## src/rtl/idwt_if.sv

```systemverilog
// Handshake bundle for the inverse Haar DWT: coefficient pairs in, serial samples out.
// The master side drives the coefficients and out_ready; the slave side is the idwt block.
interface idwt_if;
  logic signed [7:0] avg_in;
  logic signed [7:0] diff_in;
  logic              in_valid;
  logic              in_ready;
  logic signed [7:0] sample_out;
  logic              out_valid;
  logic              out_ready;
  logic [7:0]        sat_count;
  logic              busy;

  modport master (
    output avg_in, diff_in, in_valid, out_ready,
    input  in_ready, sample_out, out_valid, sat_count, busy
  );

  modport slave (
    input  avg_in, diff_in, in_valid, out_ready,
    output in_ready, sample_out, out_valid, sat_count, busy
  );
endinterface

```

## src/rtl/idwt.sv

```systemverilog
// Single-level inverse Haar DWT: buffers (avg, diff) pairs, emits saturated avg+diff
// then avg-diff, one sample per accepted output beat.
module idwt #(
  parameter int PAIR_DEPTH = 4
) (
  input logic   clk,
  input logic   rst_n,
  idwt_if.slave bus
);

  localparam int PTR_W = (PAIR_DEPTH > 1) ? $clog2(PAIR_DEPTH) : 1;
  localparam int CNT_W = PTR_W + 1;
  localparam logic [CNT_W-1:0] FULL_CNT = CNT_W'(PAIR_DEPTH);

  typedef enum logic [1:0] {
    ST_EMPTY  = 2'd0,
    ST_FIRST  = 2'd1,
    ST_SECOND = 2'd2
  } state_e;

  // Clamp a 9-bit signed result to 8 bits; MSB of the return flags a clamp.
  function automatic logic [8:0] sat_fn(input logic signed [8:0] v);
    logic [8:0] r;
    if (v > 9'sd127) begin
      r = {1'b1, 8'h7F};
    end else if (v < -9'sd128) begin
      r = {1'b1, 8'h80};
    end else begin
      r = {1'b0, v[7:0]};
    end
    return r;
  endfunction

  logic [15:0]      mem_q [PAIR_DEPTH];
  logic [PTR_W-1:0] wr_ptr_q, rd_ptr_q;
  logic [CNT_W-1:0] count_q, count_d;
  logic             in_ready_q, busy_q;

  state_e           state_q;
  logic [7:0]       sample_q, hold_q, sat_cnt_q, sat_cnt_d;
  logic             out_valid_q;

  logic             push_s, pop_s, stage_busy_s;
  logic [15:0]      head_s;
  logic signed [8:0] s1_wide_s, s2_wide_s;
  logic [8:0]       s1_sat_s, s2_sat_s;
  logic [1:0]       sat_inc_s;
  logic [8:0]       sat_sum_s;

  // Handshake decode, pair arithmetic and next occupancy.
  always_comb begin
    push_s = bus.in_valid && in_ready_q;
    case (state_q)
      ST_EMPTY:  pop_s = (count_q != {CNT_W{1'b0}});
      ST_SECOND: pop_s = bus.out_ready && (count_q != {CNT_W{1'b0}});
      default:   pop_s = 1'b0;
    endcase

    // The output stage stays occupied unless it is draining its second sample with nothing to refill.
    stage_busy_s = pop_s || (state_q == ST_FIRST) ||
                   ((state_q == ST_SECOND) && !bus.out_ready);

    head_s    = mem_q[rd_ptr_q];
    s1_wide_s = $signed({head_s[15], head_s[15:8]}) + $signed({head_s[7], head_s[7:0]});
    s2_wide_s = $signed({head_s[15], head_s[15:8]}) - $signed({head_s[7], head_s[7:0]});
    s1_sat_s  = sat_fn(s1_wide_s);
    s2_sat_s  = sat_fn(s2_wide_s);

    sat_inc_s = {1'b0, s1_sat_s[8]} + {1'b0, s2_sat_s[8]};
    sat_sum_s = {1'b0, sat_cnt_q} + {7'd0, sat_inc_s};
    if (sat_sum_s > 9'd255) begin
      sat_cnt_d = 8'd255;
    end else begin
      sat_cnt_d = sat_sum_s[7:0];
    end

    case ({push_s, pop_s})
      2'b10:   count_d = count_q + CNT_W'(1);
      2'b01:   count_d = count_q - CNT_W'(1);
      default: count_d = count_q;
    endcase
  end

  // Pair FIFO storage, pointers, and the registered in_ready/busy flags.
  always_ff @(posedge clk or negedge rst_n) begin
    if (!rst_n) begin
      for (int i = 0; i < PAIR_DEPTH; i++) begin
        mem_q[i] <= 16'd0;
      end
      wr_ptr_q   <= {PTR_W{1'b0}};
      rd_ptr_q   <= {PTR_W{1'b0}};
      count_q    <= {CNT_W{1'b0}};
      in_ready_q <= 1'b1;
      busy_q     <= 1'b0;
    end else begin
      if (push_s) begin
        mem_q[wr_ptr_q] <= {bus.avg_in, bus.diff_in};
        wr_ptr_q        <= wr_ptr_q + PTR_W'(1);
      end
      if (pop_s) begin
        rd_ptr_q <= rd_ptr_q + PTR_W'(1);
      end
      count_q    <= count_d;
      in_ready_q <= (count_d != FULL_CNT);
      busy_q     <= (count_d != {CNT_W{1'b0}}) || stage_busy_s;
    end
  end

  // Output FSM: loads s1 to the output and s2 to the hold register on each pop.
  always_ff @(posedge clk or negedge rst_n) begin
    if (!rst_n) begin
      state_q     <= ST_EMPTY;
      sample_q    <= 8'd0;
      hold_q      <= 8'd0;
      out_valid_q <= 1'b0;
      sat_cnt_q   <= 8'd0;
    end else begin
      case (state_q)
        ST_EMPTY: begin
          if (pop_s) begin
            state_q     <= ST_FIRST;
            sample_q    <= s1_sat_s[7:0];
            hold_q      <= s2_sat_s[7:0];
            out_valid_q <= 1'b1;
            sat_cnt_q   <= sat_cnt_d;
          end
        end
        ST_FIRST: begin
          if (bus.out_ready) begin
            state_q  <= ST_SECOND;
            sample_q <= hold_q;
          end
        end
        ST_SECOND: begin
          if (bus.out_ready) begin
            if (pop_s) begin
              state_q     <= ST_FIRST;
              sample_q    <= s1_sat_s[7:0];
              hold_q      <= s2_sat_s[7:0];
              out_valid_q <= 1'b1;
              sat_cnt_q   <= sat_cnt_d;
            end else begin
              state_q     <= ST_EMPTY;
              out_valid_q <= 1'b0;
            end
          end
        end
        default: begin
          state_q     <= ST_EMPTY;
          out_valid_q <= 1'b0;
        end
      endcase
    end
  end

  assign bus.in_ready   = in_ready_q;
  assign bus.sample_out = sample_q;
  assign bus.out_valid  = out_valid_q;
  assign bus.sat_count  = sat_cnt_q;
  assign bus.busy       = busy_q;

endmodule

```

## src/flat_wrapper.sv

```systemverilog
// flat-port wrapper written by rule: the top's interface ports become plain ports
module idwt_flat 
#(
  parameter int PAIR_DEPTH = 4
)
  (clk, rst_n, bus_avg_in, bus_diff_in, bus_in_valid, bus_out_ready, bus_in_ready, bus_sample_out, bus_out_valid, bus_sat_count, bus_busy);
  idwt_if bus_i ();
  input logic clk;
  input logic rst_n;
  input wire logic [$bits(bus_i.avg_in)-1:0] bus_avg_in;
  input wire logic [$bits(bus_i.diff_in)-1:0] bus_diff_in;
  input wire logic [$bits(bus_i.in_valid)-1:0] bus_in_valid;
  input wire logic [$bits(bus_i.out_ready)-1:0] bus_out_ready;
  output wire logic [$bits(bus_i.in_ready)-1:0] bus_in_ready;
  output wire logic [$bits(bus_i.sample_out)-1:0] bus_sample_out;
  output wire logic [$bits(bus_i.out_valid)-1:0] bus_out_valid;
  output wire logic [$bits(bus_i.sat_count)-1:0] bus_sat_count;
  output wire logic [$bits(bus_i.busy)-1:0] bus_busy;
  assign bus_i.avg_in = bus_avg_in;
  assign bus_i.diff_in = bus_diff_in;
  assign bus_i.in_valid = bus_in_valid;
  assign bus_i.out_ready = bus_out_ready;
  assign bus_in_ready = bus_i.in_ready;
  assign bus_sample_out = bus_i.sample_out;
  assign bus_out_valid = bus_i.out_valid;
  assign bus_sat_count = bus_i.sat_count;
  assign bus_busy = bus_i.busy;
  idwt #(.PAIR_DEPTH(PAIR_DEPTH)) u_core (.clk(clk), .rst_n(rst_n), .bus(bus_i));
endmodule
```

## config.mk

```make
export PLATFORM = ihp-sg13g2
export DESIGN_NAME = idwt_flat
export DESIGN_NICKNAME = d
export VERILOG_FILES = /design/src/rtl/idwt_if.sv /design/src/rtl/idwt.sv /design/src/flat_wrapper.sv
export SDC_FILE = /design/constraint.sdc
export NUM_CORES = 1
export LEC_CHECK = 0
export BUFFER_PORTS_ARGS = -buffer_cell sg13g2_buf_2
export CORE_ASPECT_RATIO = 1.2
export CORE_MARGIN = 20
export CORE_UTILIZATION = 55
export CTS_BUF_LIST = sg13g2_buf_2 sg13g2_buf_4 sg13g2_buf_8
export DETAILED_ROUTE_END_ITERATION = 10
export PLACE_DENSITY = 0.86
export SYNTH_ARGS = -nofsm -noshare
export SYNTH_HDL_FRONTEND = slang
export SYNTH_SLANG_ARGS = --single-unit
export TNS_END_PERCENT = 30
```

## constraint.sdc

```tcl
create_clock -name clk -period 1.7 [get_ports clk]
set_input_delay 0.255 -clock clk [delete_from_list [all_inputs] [get_ports clk]]
set_output_delay 0.255 -clock clk [all_outputs]
set_load 0.01 [all_outputs]
```

# Word-level counts from Yosys, hierarchy flattened

Cells that the tools add are included.

Latch bits: 0
Memories: 0
Bits in registers: 100
Word-level logic and storage cells: 90
Output and inout port bits: 19
Bits in writable memories: 0
ROM bits: 0
Bits of input ports: 20

Shift operators: 0
$mul: 0
Order comparisons: 8
Equality and inequality tests: 8
$add $sub $neg: 8
Divide/modulo/power cells: 0
Bitwise gates (word level): 3
Reduce and logical (&&, ||, !) cells: 17
Mux-type cells: 32

Operator list:

| kind                                                           | number |
|---|---|
| bitwise mux 64 bit                                             | 1 |
| two-way mux 8 bit                                              | 8 |
| two-way mux 16 bit                                             | 3 |
| two-way mux 9 bit                                              | 4 |
| binary-select mux 16 bit (select 2 bit)                        | 1 |
| demux 16 bit (select 2 bit)                                    | 1 |
| case mux 8 bit (2 select lines)                                | 2 |
| greater-than comparator 9 x 8 -> 1 bit (second input constant) | 3 |
| case mux 8 bit (3 select lines)                                | 1 |
| less-than comparator 9 x 8 -> 1 bit (second input constant)    | 2 |
| adder 8 x 2 -> 9 bit                                           | 1 |
| adder 8 x 8 -> 9 bit                                           | 1 |
| AND reduction 3 bit                                            | 3 |
| nonzero test 3 bit                                             | 3 |
| subtractor 8 x 8 -> 9 bit                                      | 1 |
| >= comparator 3 bit (second input constant)                    | 2 |
| two-way mux 2 bit                                              | 3 |
| inverter 2 -> 3 bit                                            | 2 |
| case mux 2 bit (3 select lines)                                | 1 |
| case mux 3 bit (2 select lines)                                | 1 |
| adder 2 x 1 -> 2 bit (second input constant)                   | 2 |
| equality test 2 x 1 -> 1 bit (second input constant)           | 2 |
| equality test 2 bit (second input constant)                    | 2 |
| logical AND 1 bit                                              | 4 |
| other kinds (16)                                               | 22 |

# Longest topological paths before layout

Gate-level depths: netlist of run 1.

Word-level depth: 15
Depth in mapped cells: 13

# Worst setup path after synthesis of run 1

OpenSTA, ideal clock, no wires.

Path type: register -> register
Start: register u_core.rd_ptr_q[0]
End: register u_core.sat_cnt_q[6] (netlist: u_core.bus.sat_count[6])
Data required time: 1,581 ps
Stages on the path, launching flop included: 12
Setup time: 119 ps
Slack: -61 ps
Buffers on the path: 3
Data arrival time: 1,643 ps
Cell sequence: dfrbpq_1 buf_16 buf_8 mux4_1 nand2b_1 a221oi_1 nor4_1 or3_1 buf_4 nor3_2 o21ai_1 mux2_1

Cells in the longest elaborated chain, start to end: 15
Elaborated cells between the ends (all ways): 21
Those cells by class: add/sub (4); order compare (5); mux (11); bitwise (1)

Ends and longest elaborated chain:

| what                                                                     | RTL line                 | RTL |
|---|---|---|
| start, declared                                                          | idwt.sv:35               | `logic [PTR_W-1:0] wr_ptr_q, rd_ptr_q;` |
| start signal, assigned                                                   | idwt.sv:91               | `rd_ptr_q <= {PTR_W{1'b0}};` |
| start signal, assigned                                                   | idwt.sv:101              | `rd_ptr_q <= rd_ptr_q + PTR_W'(1);` |
| inverter 2 -> 3 bit (not written as such) *                              | idwt.sv:63               | `head_s = mem_q[rd_ptr_q];` |
| binary-select mux 16 bit (select 2 bit) *                                | idwt.sv:63               |  |
| two-way mux 16 bit (not written as such) * (2 in series)                 | idwt.sv:63               |  |
| adder 8 x 8 -> 9 bit / subtractor 8 x 8 -> 9 bit (equally long branches) | idwt.sv:64, idwt.sv:65   |  |
| less-than comparator 9 x 8 -> 1 bit                                      | idwt.sv:26               | `end else if (v < -9'sd128) begin` |
| two-way mux 9 bit                                                        | idwt.sv:26               |  |
| two-way mux 9 bit                                                        | idwt.sv:24               | `if (v > 9'sd127) begin` |
| adder 1 x 1 -> 2 bit *                                                   | idwt.sv:69               | `sat_inc_s = {1'b0, s1_sat_s[8]} + {1'b0, s2_sat_s[8]};` |
| adder 8 x 2 -> 9 bit *                                                   | idwt.sv:70               | `sat_sum_s = {1'b0, sat_cnt_q} + {7'd0, sat_inc_s};` |
| greater-than comparator 9 x 8 -> 1 bit                                   | idwt.sv:71               | `if (sat_sum_s > 9'd255) begin` |
| two-way mux 8 bit *                                                      | idwt.sv:71               |  |
| two-way mux 8 bit *                                                      | idwt.sv:120, idwt.sv:136 |  |
| two-way mux 8 bit                                                        | idwt.sv:135              | `if (bus.out_ready) begin` |
| case mux 8 bit (2 select lines) *                                        | idwt.sv:118              | `case (state_q)` |
| end signal, assigned                                                     | idwt.sv:125              | `sat_cnt_q <= sat_cnt_d;` |
| end signal, assigned                                                     | idwt.sv:141              | `sat_cnt_q <= sat_cnt_d;` |
| end, declared                                                            | idwt.sv:40               | `logic [7:0] sample_q, hold_q, sat_cnt_q, sat_cnt_d;` |

Mark *: on every way between the ends. The rest lies on a longest branch, timed or not. The select of a mux whose other input is x is not followed.
A chain may end at the register's enable or synchronous reset.

# Worst setup path after layout of run 1

Start: register u_core.rd_ptr_q[0]
End: register u_core.sat_cnt_q[5] (netlist: u_core.bus.sat_count[5])

Same word-level chain as after synthesis.

==> impl_metrics.py, run 1 <==
metrics = {
    "worst_setup_path": {
        "reg2reg_setup_slack_ps": -380,
        "critical_path_required_ps": 1810,
        "r2r-end": "u_core.bus.sat_count[5]",
        "cpMaxStageDelayCell": "mux4_1",
        "cp_max_fo": 6,
        "cp-endpoint": "u_core.bus.sat_count[5]",
        "startpoint": "u_core.rd_ptr_q[0]",
        "reg2reg_from": "u_core.rd_ptr_q[0]",
        "crit_path_start_kind": "flop",
        "path_cells": "buf_8, mux4_1, a22oi_1, nand2b_1, a221oi_1, buf_2, nor4_2, or3_2, nor3_2, o21ai_1, mux2_1",
        "reg2regPathDepth": 11,
        "worst_setup_path_end_kind": "flop",
        "worstPathArrival_ps": 2190,
        "critPathMaxStageDelay_ps": 310,
        "worst-setup-path-type": "reg2reg",
    },
    "die": {
        "die_w_um": 160.7,
        "design.die.area_um2": 29700,
        "initial_utilization_pct": 57.05,
        "n_tap_cell": 0,
        "io_pins": 39,
        "row_count": 37,
        "dieHeight_um": 184.8,
        "core_area_um2": 16850,
    },
    "sta": {
        "hold_violations": 0,
        "setup_viol": 24,
        "skew_ps": 10.38,
        "drv_fanout": 1,
        "fmax_mhz": 480.1,
        "setup_ws_ps": -383.1,
        "timing.slew.headroom_pct": 85.61,
        "finalCritPeriodShare_pct": 122.5,
        "slew_violations": 0,
        "rsz0062_at_grt": "true",
        "period_needed_ps": 2083,
        "tightestPinTransition_ps": 360.7,
    },
    "route": {
        "firstDrtPassIters": 5,
        "wl_mm": 17.64,
        "vias": 4236,
        "drt_iter0_markers": 204,
        "wl_per_cell_um": 27.23,
        "ant_nets": 0,
        "vias_per_cell": 6.537,
        "drc_errors": 0,
    },
    "synth": {
        "synth_nets": 495,
        "syn-instance-count": 475,
        "post-synth-top-area-cell": "dfrbpq_1",
        "seq_area_frac_synth_pct": 50.96,
        "syn_area_um2": 9613,
        "synth_top_cell_area_share_pct": 50.96,
        "avgSynthCellArea_um2": 20.24,
        "synth.top_cells.by_area": "dfrbpq_1, mux2_1, mux4_1",
        "ys_ff_latch": 100,
        "yosysWarnings": 1,
        "synth_cell_types": 37,
    },
    "grt": {
        "globalRouteOverflowTotal": 0,
        "antenna_found_initial": 0,
        "gr-usage-all-layers_pct": 7.991,
        "grt_max_degree": 17,
        "first_global_vias": 4226,
        "grt_pass1_wl_mm": 27.19,
    },
    "layout": {
        "postLayoutCellArea_um2": 11390,
        "synthToLayoutAreaGrowth_pct": 18.46,
        "final_layout_size_suffix_gt1_share_pct": 16.20,
        "final_nets": 658,
        "antenna_cells": 0,
    },
    "clock_network": {
        "clockBufferDepth": 2,
        "clk_latency_ps": 240,
        "cts_buffers": 17,
        "ctsHoldBuffers": 0,
        "cts-root-buf": "buf_8",
        "cts_num_sinks": 100,
        "clk_pin_slew_ps": 30,
        "htree_num_levels": 4,
        "cts_tree": "built",
    },
    "status": {
        "violations": "fanout limit, setup timing",
        "status": "finished with violations",
    },
    "job": {
        "maxCapViolCount": 0,
    },
    "place": {
        "place_area_um2": 10620,
        "gp_congestion": 0.4899,
        "io_buffers": 38,
        "dpl.hpwl_mm": 12.91,
        "dp_slack_ps": -297.2,
    },
    "min_path": {
        "hp-class": "in2reg",
    },
}
[sequential cells by signal, summed over array words and instances, names as in the netlist]
register and flops:
u_core.bus.busy 1, u_core.bus.in_ready 1, u_core.bus.sat_count 8, u_core.wr_ptr_q 2
u_core.bus.sample_out 8, u_core.mem_q 64, u_core.hold_q 8, u_core.state_q 2
u_core.bus.out_valid 1, u_core.count_q 3, u_core.rd_ptr_q 2
[kinds of logic after synthesis]
family | after synthesis | share of synthesized area (%)
flops | 100 | 50.96
xor+xnor | 20 | 3.020
mux | 92 | 20.69
buf+inv | 48 | 4.172
compound gates | 77 | 8.170
simple gates | 138 | 12.99
[cell usage after synthesis (all sizes together)]
master  instances
o21ai          29
buf            25
mux2           76
and4            2
nor4            6
a221oi          4
xor2            8
nand3           5
xnor2          12
nand2b         15
and3            2
a21o           12
nand3b          2
nor3           11
dfrbpq        100
inv            23
or3             2
nand2          35
and2           15
or4             3
or2             4
a21oi          23
nor2b          13
mux4           16
nor2           23
a22oi           9
[stage by stage]
stage          setup TNS (ps)  hold WS (ps)  utilization [%]  cells
2_1_floorplan          -213.5         274.7                -    475
3_3_place_gp            -2801         289.2            63.05    592
3_5_place_dp            -4830         293.1            63.05    592
4_1_cts                 -3842         218.5            66.84    636
5_1_grt                 -8605         208.0            67.58    648
6_report                -6358         231.4            67.58    648
[per-layer routing]
layer | share of wire [%] | up-vias | global-route usage (%) | routed length (um)
Metal5 | 0 | - | 0 | 0
Metal4 | 5.0 | 0 | 0.09285 | 881
Metal3 | 40 | 151 | 11.41 | 7144
Metal2 | 55 | 1972 | 21.80 | 9615
Metal1 | - | 2113 | - | -
[worst min-delay path by stage]
stage | depth (start not counted) | from | endpoint | slack, ps
2_1_floorplan | 1 | u_core.wr_ptr_q[0] | u_core.wr_ptr_q[0] | 270
3_5_place_dp | 2 | u_core.hold_q[4] | u_core.hold_q[4] | 290
6_report | 2 | bus_diff_in[0] | u_core.mem_q[16] | 230
4_1_cts | 2 | bus_diff_in[0] | u_core.mem_q[16] | 220
5_1_grt | 2 | bus_avg_in[2] | u_core.mem_q[10] | 210
3_3_place_gp | 2 | u_core.hold_q[4] | u_core.hold_q[4] | 290
[placed cells by master, fill, tap and decap left out, drive strengths merged, types with 9 or more instances in the layout]
cell type,instances
nor2b,13
xnor2,12
mux2,76
nand2b,15
mux4,16
nor3,11
nor2,23
a22oi,9
a21oi,23
nand2,35
buf,186
o21ai,29
a21o,12
dfrbpq,100
inv,35
and2,15
[repair_timing]
item,in CTS,in global routing
endpoints found under the setup margin,24,24
resized for setup,9,7
setup buffers,15,12
pin swaps,17,15
[worst max-delay path: cells and delay by family, from the launching register on]
family / cells / cell delay (ps)
AND/OR/NAND/NOR: 4 / 530
multiplexers: 2 / 480
AO/OA/AOI/OAI: 3 / 480
buffers and inverters: 2 / 250
flip-flops: 1 / 220
[layout make-up]
| cell class | count | area, um^2 |
|---|---|---|
| inverters | 23 | 130.6 |
| clock buffers | 17 | 401.0 |
| repair buffers | 169 | 1497 |
| multi-input cells | 327 | 4393 |
| flip-flops and latches | 100 | 4901 |
| clock inverters | 12 | 65.32 |
| fillers | 739 | 5463 |
Power of run 1 is not shown: default switching activity piles up to over one toggle a cycle in this logic, so the estimate is an artifact.
==> inputs of run 2 (changes only) <==
--- a/config.mk
+++ b/config.mk
@@ -5,6 +5,7 @@
 export SDC_FILE = /design/constraint.sdc
 export NUM_CORES = 1
 export LEC_CHECK = 0
+export ABC_AREA = 1
 export BUFFER_PORTS_ARGS = -buffer_cell sg13g2_buf_2
 export CORE_ASPECT_RATIO = 1.2
 export CORE_MARGIN = 20
@@ -12,6 +13,7 @@
 export CTS_BUF_LIST = sg13g2_buf_2 sg13g2_buf_4 sg13g2_buf_8
 export DETAILED_ROUTE_END_ITERATION = 10
 export PLACE_DENSITY = 0.86
+export SETUP_SLACK_MARGIN = 0.1
 export SYNTH_ARGS = -nofsm -noshare
 export SYNTH_HDL_FRONTEND = slang
 export SYNTH_SLANG_ARGS = --single-unit
==> run 2 against run 1 <==
Effect of this change: the flow still finishes with violations (fanout limit, setup timing); die area rose by 0.55%; synthesized cell count rose by 35%; first-iteration DRC count rose by 140%; highest routed layer is now Metal5.
==> impl_metrics.py, run 2 <==
metrics = {
    "worst_setup_path": {
        "cp-endpoint": "u_core.bus.sat_count[4]",
        "startpoint": "u_core.rd_ptr_q[0]",
        "crit_path_start_kind": "flop",
        "reg2reg_setup_slack_ps": -630,
        "cp_max_fo": 8,
        "critPathMaxStageDelay_ps": 240,
        "cpMaxStageDelayCell": "dfrbpq_2",
        "reg2regPathDepth": 26,
        "worst-setup-path-type": "reg2reg",
        "worst_setup_path_end_kind": "flop",
        "reg2reg_from": "u_core.rd_ptr_q[0]",
        "worstPathArrival_ps": 2460,
        "critical_path_required_ps": 1820,
        "r2r-end": "u_core.bus.sat_count[4]",
        "crit_path_frequent_cell": "nand2_2",
    },
    "clock_network": {
        "clockBufferDepth": 2,
        "clk_latency_ps": 240,
        "cts_buffers": 17,
        "clk_pin_slew_ps": 30,
        "ctsHoldBuffers": 0,
        "cts_tree": "built",
        "cts_num_sinks": 100,
        "cts-root-buf": "buf_8",
        "htree_num_levels": 4,
    },
    "sta": {
        "setup_viol": 24,
        "fmax_mhz": 428.8,
        "finalCritPeriodShare_pct": 137.2,
        "timing.slew.headroom_pct": 87.13,
        "hold_violations": 0,
        "skew_ps": 7.959,
        "slew_violations": 0,
        "drv_fanout": 1,
        "rsz0062_at_grt": "true",
        "tightestPinTransition_ps": 322.6,
        "finalSetupTns_ps": -9941,
        "period_needed_ps": 2332,
        "setup_ws_ps": -631.9,
    },
    "route": {
        "drt_iter0_markers": 490,
        "wl_metal3_mm": 7.709,
        "wl_per_cell_um": 23.60,
        "firstDrtPassIters": 5,
        "vias_per_cell": 6.089,
        "drc_errors": 0,
        "wl_metal2_mm": 11.06,
        "dr_wl_metal4_mm": 2.113,
        "ant_nets": 0,
        "wl_mm": 20.88,
        "vias": 5389,
    },
    "synth": {
        "yosysMostFrequentCell": "nand2_1",
        "synth_top_cell_area_share_pct": 50.60,
        "syn-instance-count": 641,
        "syn_area_um2": 9682,
        "synth_cell_types": 32,
        "synth_common_cells": "nand2_1, dfrbpq_1, o21ai_1, inv_1, nand3_1",
        "yosysWarnings": 1,
        "synth.top_cells.by_area": "dfrbpq_1, nand2_1, o21ai_1",
        "post-synth-top-area-cell": "dfrbpq_1",
        "seq_area_frac_synth_pct": 50.60,
        "avgSynthCellArea_um2": 15.10,
        "ys_ff_latch": 100,
        "synthFlopType": "dfrbpq_1",
        "synth_nets": 661,
    },
    "layout": {
        "final_layout_size_suffix_gt1_share_pct": 19.10,
        "nFillCells": 697,
        "antenna_cells": 0,
        "final_common_cell": "buf_1",
        "top_register": "u_core.mem_q",
        "final_nets": 895,
        "final_cell_mix": "buf_1, nand2_1, o21ai_1",
        "synthToLayoutAreaGrowth_pct": 23.67,
        "utilization_pct": 71.06,
        "largest_reg_flops": 64,
    },
    "grt": {
        "gr-usage-all-layers_pct": 9.300,
        "globalRouteOverflowTotal": 0,
        "grt_max_degree": 17,
        "grt_pass1_wl_mm": 31.85,
        "antenna_found_initial": 0,
        "first_global_vias": 5082,
    },
    "die": {
        "row_count": 37,
        "die_w_um": 161.1,
        "io_pins": 39,
        "dieHeight_um": 185.3,
        "n_tap_cell": 0,
        "initial_utilization_pct": 57.46,
        "core_area_um2": 16850,
        "design.die.area_um2": 29860,
    },
    "status": {
        "violations": "fanout limit, setup timing",
        "status": "finished with violations",
    },
    "job": {
        "maxCapViolCount": 0,
    },
    "place": {
        "io_buffers": 38,
        "gp_congestion": 0.4835,
        "dpl.hpwl_mm": 13.78,
    },
    "min_path": {
        "hp-class": "in2reg",
    },
}
-- run 2: cell type report --
type,count,area (um^2),area share (%)
sequential,100,4903,40.95
multi-input combinational,433,3995,33.37
timing repair buffer,246,2170,18.12
inverter,77,439.1,3.667
clock buffer,17,401.0,3.349
clock inverter,12,65.32,0.5455
-- run 2: what timing repair did --
item	4_1_cts	5_1_grt
resized for setup	34	16
setup endpoints to repair	24	24
pin swaps	21	18
setup buffers	38	7
-- run 2: stage by stage --
stage / hold slack [ps] / cell area (um^2) / setup WS, ps / cells
2_1_floorplan: 265.5 / 9685 / -456.8 / 641
5_1_grt: 239.9 / 11970 / -752.8 / 885
3_5_place_dp: 281.6 / 10960 / -476.5 / 811
6_report: 251.6 / 11970 / -631.9 / 885
4_1_cts: 238.2 / 11850 / -416.1 / 878
3_3_place_gp: 278.2 / 10960 / -345.0 / 811
-- run 2: routing by layer --
| layer | part of all wire [%] | vias to the layer above | GRT usage [%] |
|---|---|---|---|
| Metal2 | 53 | 2461 | 26.06 |
| Metal3 | 37 | 312 | 12.07 |
| Metal5 | 0.024 | - | 0 |
| Metal1 | - | 2614 | - |
| Metal4 | 10 | 2 | 1.034 |
-- run 2: logic make-up (layout without fill, tap and decap cells) --
| logic type | count (synthesis) | count (layout) | synth area share (%) |
|---|---|---|---|
| and+or+nand+nor | 281 | 281 | 24.16 |
| AOI/OAI and AO/OA | 129 | 129 | 12.46 |
| buffers and inverters | 108 | 352 | 9.258 |
| DFF | 100 | 100 | 50.60 |
| xor gates and xnor gates | 21 | 21 | 3.149 |
| muxes | 2 | 2 | 0.3748 |
-- run 2: critical path: cells and delay by family, from the launching register on --
family | cells | cell delay [ps]
buffers and inverters | 3 | 300
and+or+nand+nor | 21 | 1540
DFF | 1 | 240
AOI/OAI and AO/OA | 2 | 160
-- run 2: worst min-delay path by stage --
stage / startpoint / endpoint / slack [ps] / cells past startpoint
3_3_place_gp: u_core.mem_q[15] / u_core.mem_q[15] / 280 / 2
5_1_grt: bus_avg_in[4] / u_core.mem_q[12] / 240 / 3
2_1_floorplan: u_core.mem_q[50] / u_core.mem_q[50] / 270 / 2
3_5_place_dp: u_core.mem_q[23] / u_core.mem_q[23] / 280 / 2
4_1_cts: bus_avg_in[3] / u_core.mem_q[27] / 240 / 3
6_report: bus_avg_in[3] / u_core.mem_q[43] / 250 / 3
Power of run 2 is left out for the same reason.
==> inputs of run 3 (changes only) <==
--- a/config.mk
+++ b/config.mk
@@ -7,11 +7,13 @@
 export LEC_CHECK = 0
 export ABC_AREA = 1
 export BUFFER_PORTS_ARGS = -buffer_cell sg13g2_buf_2
+export CAP_MARGIN = 20
 export CORE_ASPECT_RATIO = 1.2
 export CORE_MARGIN = 20
 export CORE_UTILIZATION = 55
 export CTS_BUF_LIST = sg13g2_buf_2 sg13g2_buf_4 sg13g2_buf_8
 export DETAILED_ROUTE_END_ITERATION = 10
+export MAX_ROUTING_LAYER = Metal4
 export PLACE_DENSITY = 0.86
 export SETUP_SLACK_MARGIN = 0.1
 export SYNTH_ARGS = -nofsm -noshare
==> run 3 against run 2 <==
Effect of this change: the flow still finishes with violations (fanout limit, setup timing); flip-flop and latch count did not move; non-clock buffer count stayed put; largest cell class unchanged; register-to-register slack about the same.
==> impl_metrics.py, run 3 (synthesis results as in run 2) <==
metrics = {
    "status": {
        "status": "finished with violations",
        "violations": "fanout limit, setup timing",
    },
    "worst_setup_path": {
        "crit_path_start_kind": "flop",
        "cpMaxStageDelayCell": "dfrbpq_2",
        "reg2reg_setup_slack_ps": -640,
        "worst_setup_path_end_kind": "flop",
        "critical_path_required_ps": 1820,
        "reg2reg_from": "u_core.rd_ptr_q[0]",
        "cp_max_fo": 8,
        "crit_path_frequent_cell": "nand2_2",
        "worst-setup-path-type": "reg2reg",
        "critPathBufInv": 3,
        "path_depth": 26,
        "reg2regPathDepth": 26,
        "cp_top_family": "simple AND/OR/NAND/NOR gates",
        "critPathMaxStageDelay_ps": 240,
        "r2r-end": "u_core.bus.sat_count[2]",
        "worstPathArrival_ps": 2460,
    },
    "route": {
        "ant_nets": 0,
        "vias_per_cell": 6.096,
        "drt_iter0_markers": 508,
        "vias": 5395,
        "wl_mm": 20.87,
        "drc_errors": 0,
        "firstDrtPassIters": 5,
        "wl_per_cell_um": 23.58,
    },
    "clock_network": {
        "clk_latency_ps": 240,
        "clk_pin_slew_ps": 30,
        "cts-root-buf": "buf_8",
        "cts_num_sinks": 100,
        "cts_tree": "built",
        "cts_buffers": 17,
        "htree_num_levels": 4,
        "clockBufferDepth": 2,
    },
    "grt": {
        "grt_pass1_wl_mm": 32.05,
        "grtUsagemetal4_pct": 1.065,
        "grt_max_degree": 17,
        "grt_util_metal3_pct": 12.07,
        "antenna_found_initial": 0,
        "first_global_vias": 5111,
        "grt.busiest_layer": "Metal2",
        "gr-usage-all-layers_pct": 12.98,
        "grt_util_metal2_pct": 26.09,
        "globalRouteOverflowTotal": 0,
    },
    "sta": {
        "drv_fanout": 1,
        "setup_viol": 24,
        "slew_violations": 0,
        "hold_ws_ps": 253.9,
        "tightestPinTransition_ps": 330.2,
        "timing.slew.headroom_pct": 86.83,
        "rsz0062_at_grt": "true",
        "period_needed_ps": 2344,
        "finalCritPeriodShare_pct": 137.9,
        "finalSetupTns_ps": -9992,
        "fmax_mhz": 426.6,
        "skew_ps": 6.959,
        "setup_ws_ps": -644.1,
        "hold_violations": 0,
    },
    "min_path": {
        "min_path_cells": 3,
        "hold_end": "u_core.mem_q[11]",
        "hp-class": "in2reg",
        "min-delay-start": "bus_avg_in[3]",
    },
    "layout": {
        "final_cell_mix": "buf_1, nand2_1, o21ai_1",
        "largest_reg_flops": 64,
        "postLayoutCellArea_um2": 11970,
        "final_common_cell": "buf_1",
        "nFillCells": 697,
        "final_nets": 895,
        "synthToLayoutAreaGrowth_pct": 23.67,
        "antenna_cells": 0,
        "top_register": "u_core.mem_q",
        "final_layout_size_suffix_gt1_share_pct": 19.10,
    },
    "die": {
        "die_w_um": 161.1,
        "n_tap_cell": 0,
        "initial_utilization_pct": 57.46,
        "design.die.area_um2": 29860,
        "dieHeight_um": 185.3,
        "row_count": 37,
        "io_pins": 39,
        "core_area_um2": 16850,
    },
    "place": {
        "place_area_um2": 10960,
        "dp_slack_ps": -476.5,
        "io_buffers": 38,
        "dpl.hpwl_mm": 13.78,
        "gp_congestion": 0.5962,
    },
    "job": {
        "maxCapViolCount": 0,
    },
}
-- run 3: cell counts in the layout (fill, tap and decap cells not counted) --
Identical to the previous run, type by type.
-- run 3: how the worst max path moves through the flow --
stage / startpoint / to
2_1_floorplan: u_core.rd_ptr_q[0] / u_core.bus.sat_count[5]
3_5_place_dp: u_core.rd_ptr_q[0] / u_core.bus.sat_count[4]
6_report: u_core.rd_ptr_q[0] / u_core.bus.sat_count[2]
4_1_cts: u_core.rd_ptr_q[0] / u_core.bus.sat_count[2]
5_1_grt: u_core.rd_ptr_q[0] / u_core.bus.sat_count[2]
3_3_place_gp: u_core.rd_ptr_q[0] / u_core.bus.sat_count[5]
-- run 3: worst min-delay path, cell delays in order --
cell     delay [ps]
buf_2            60
inv_1            70
o21ai_1          70
-- run 3: timing repair --
action	in CTS	in global routing
pin swaps	21	18
hold buffers	0	0
gates cloned	0	0
resized for setup	34	16
setup buffers	38	7
endpoints found under the hold margin	0	0
setup endpoints to repair	24	24
-- run 3: per-layer routing --
metal,wire length (um),share of wire (%),vias up
Metal5,0,0,-
Metal4,1944,9.3,0
Metal3,7677,37,295
Metal2,11240,54,2485
Metal1,-,-,2615
-- run 3: cell type report --
class	count	area [um^2]	share of cell area, %
Clock buffer	17	401.0	3.349
Inverter	77	439.1	3.667
Sequential cell	100	4903	40.95
Multi-Input combinational cell	433	3995	33.37
Timing Repair Buffer	246	2170	18.12
Clock inverter	12	65.32	0.5455
-- run 3: per-stage QoR --
step / std cells / utilization [%]
5_1_grt: 885 / 71.06
4_1_cts: 878 / 70.32
6_report: 885 / 71.06
3_5_place_dp: 811 / 65.02
2_1_floorplan: 641 / -
3_3_place_gp: 811 / 65.02
Power of run 3 is left out for the same reason.
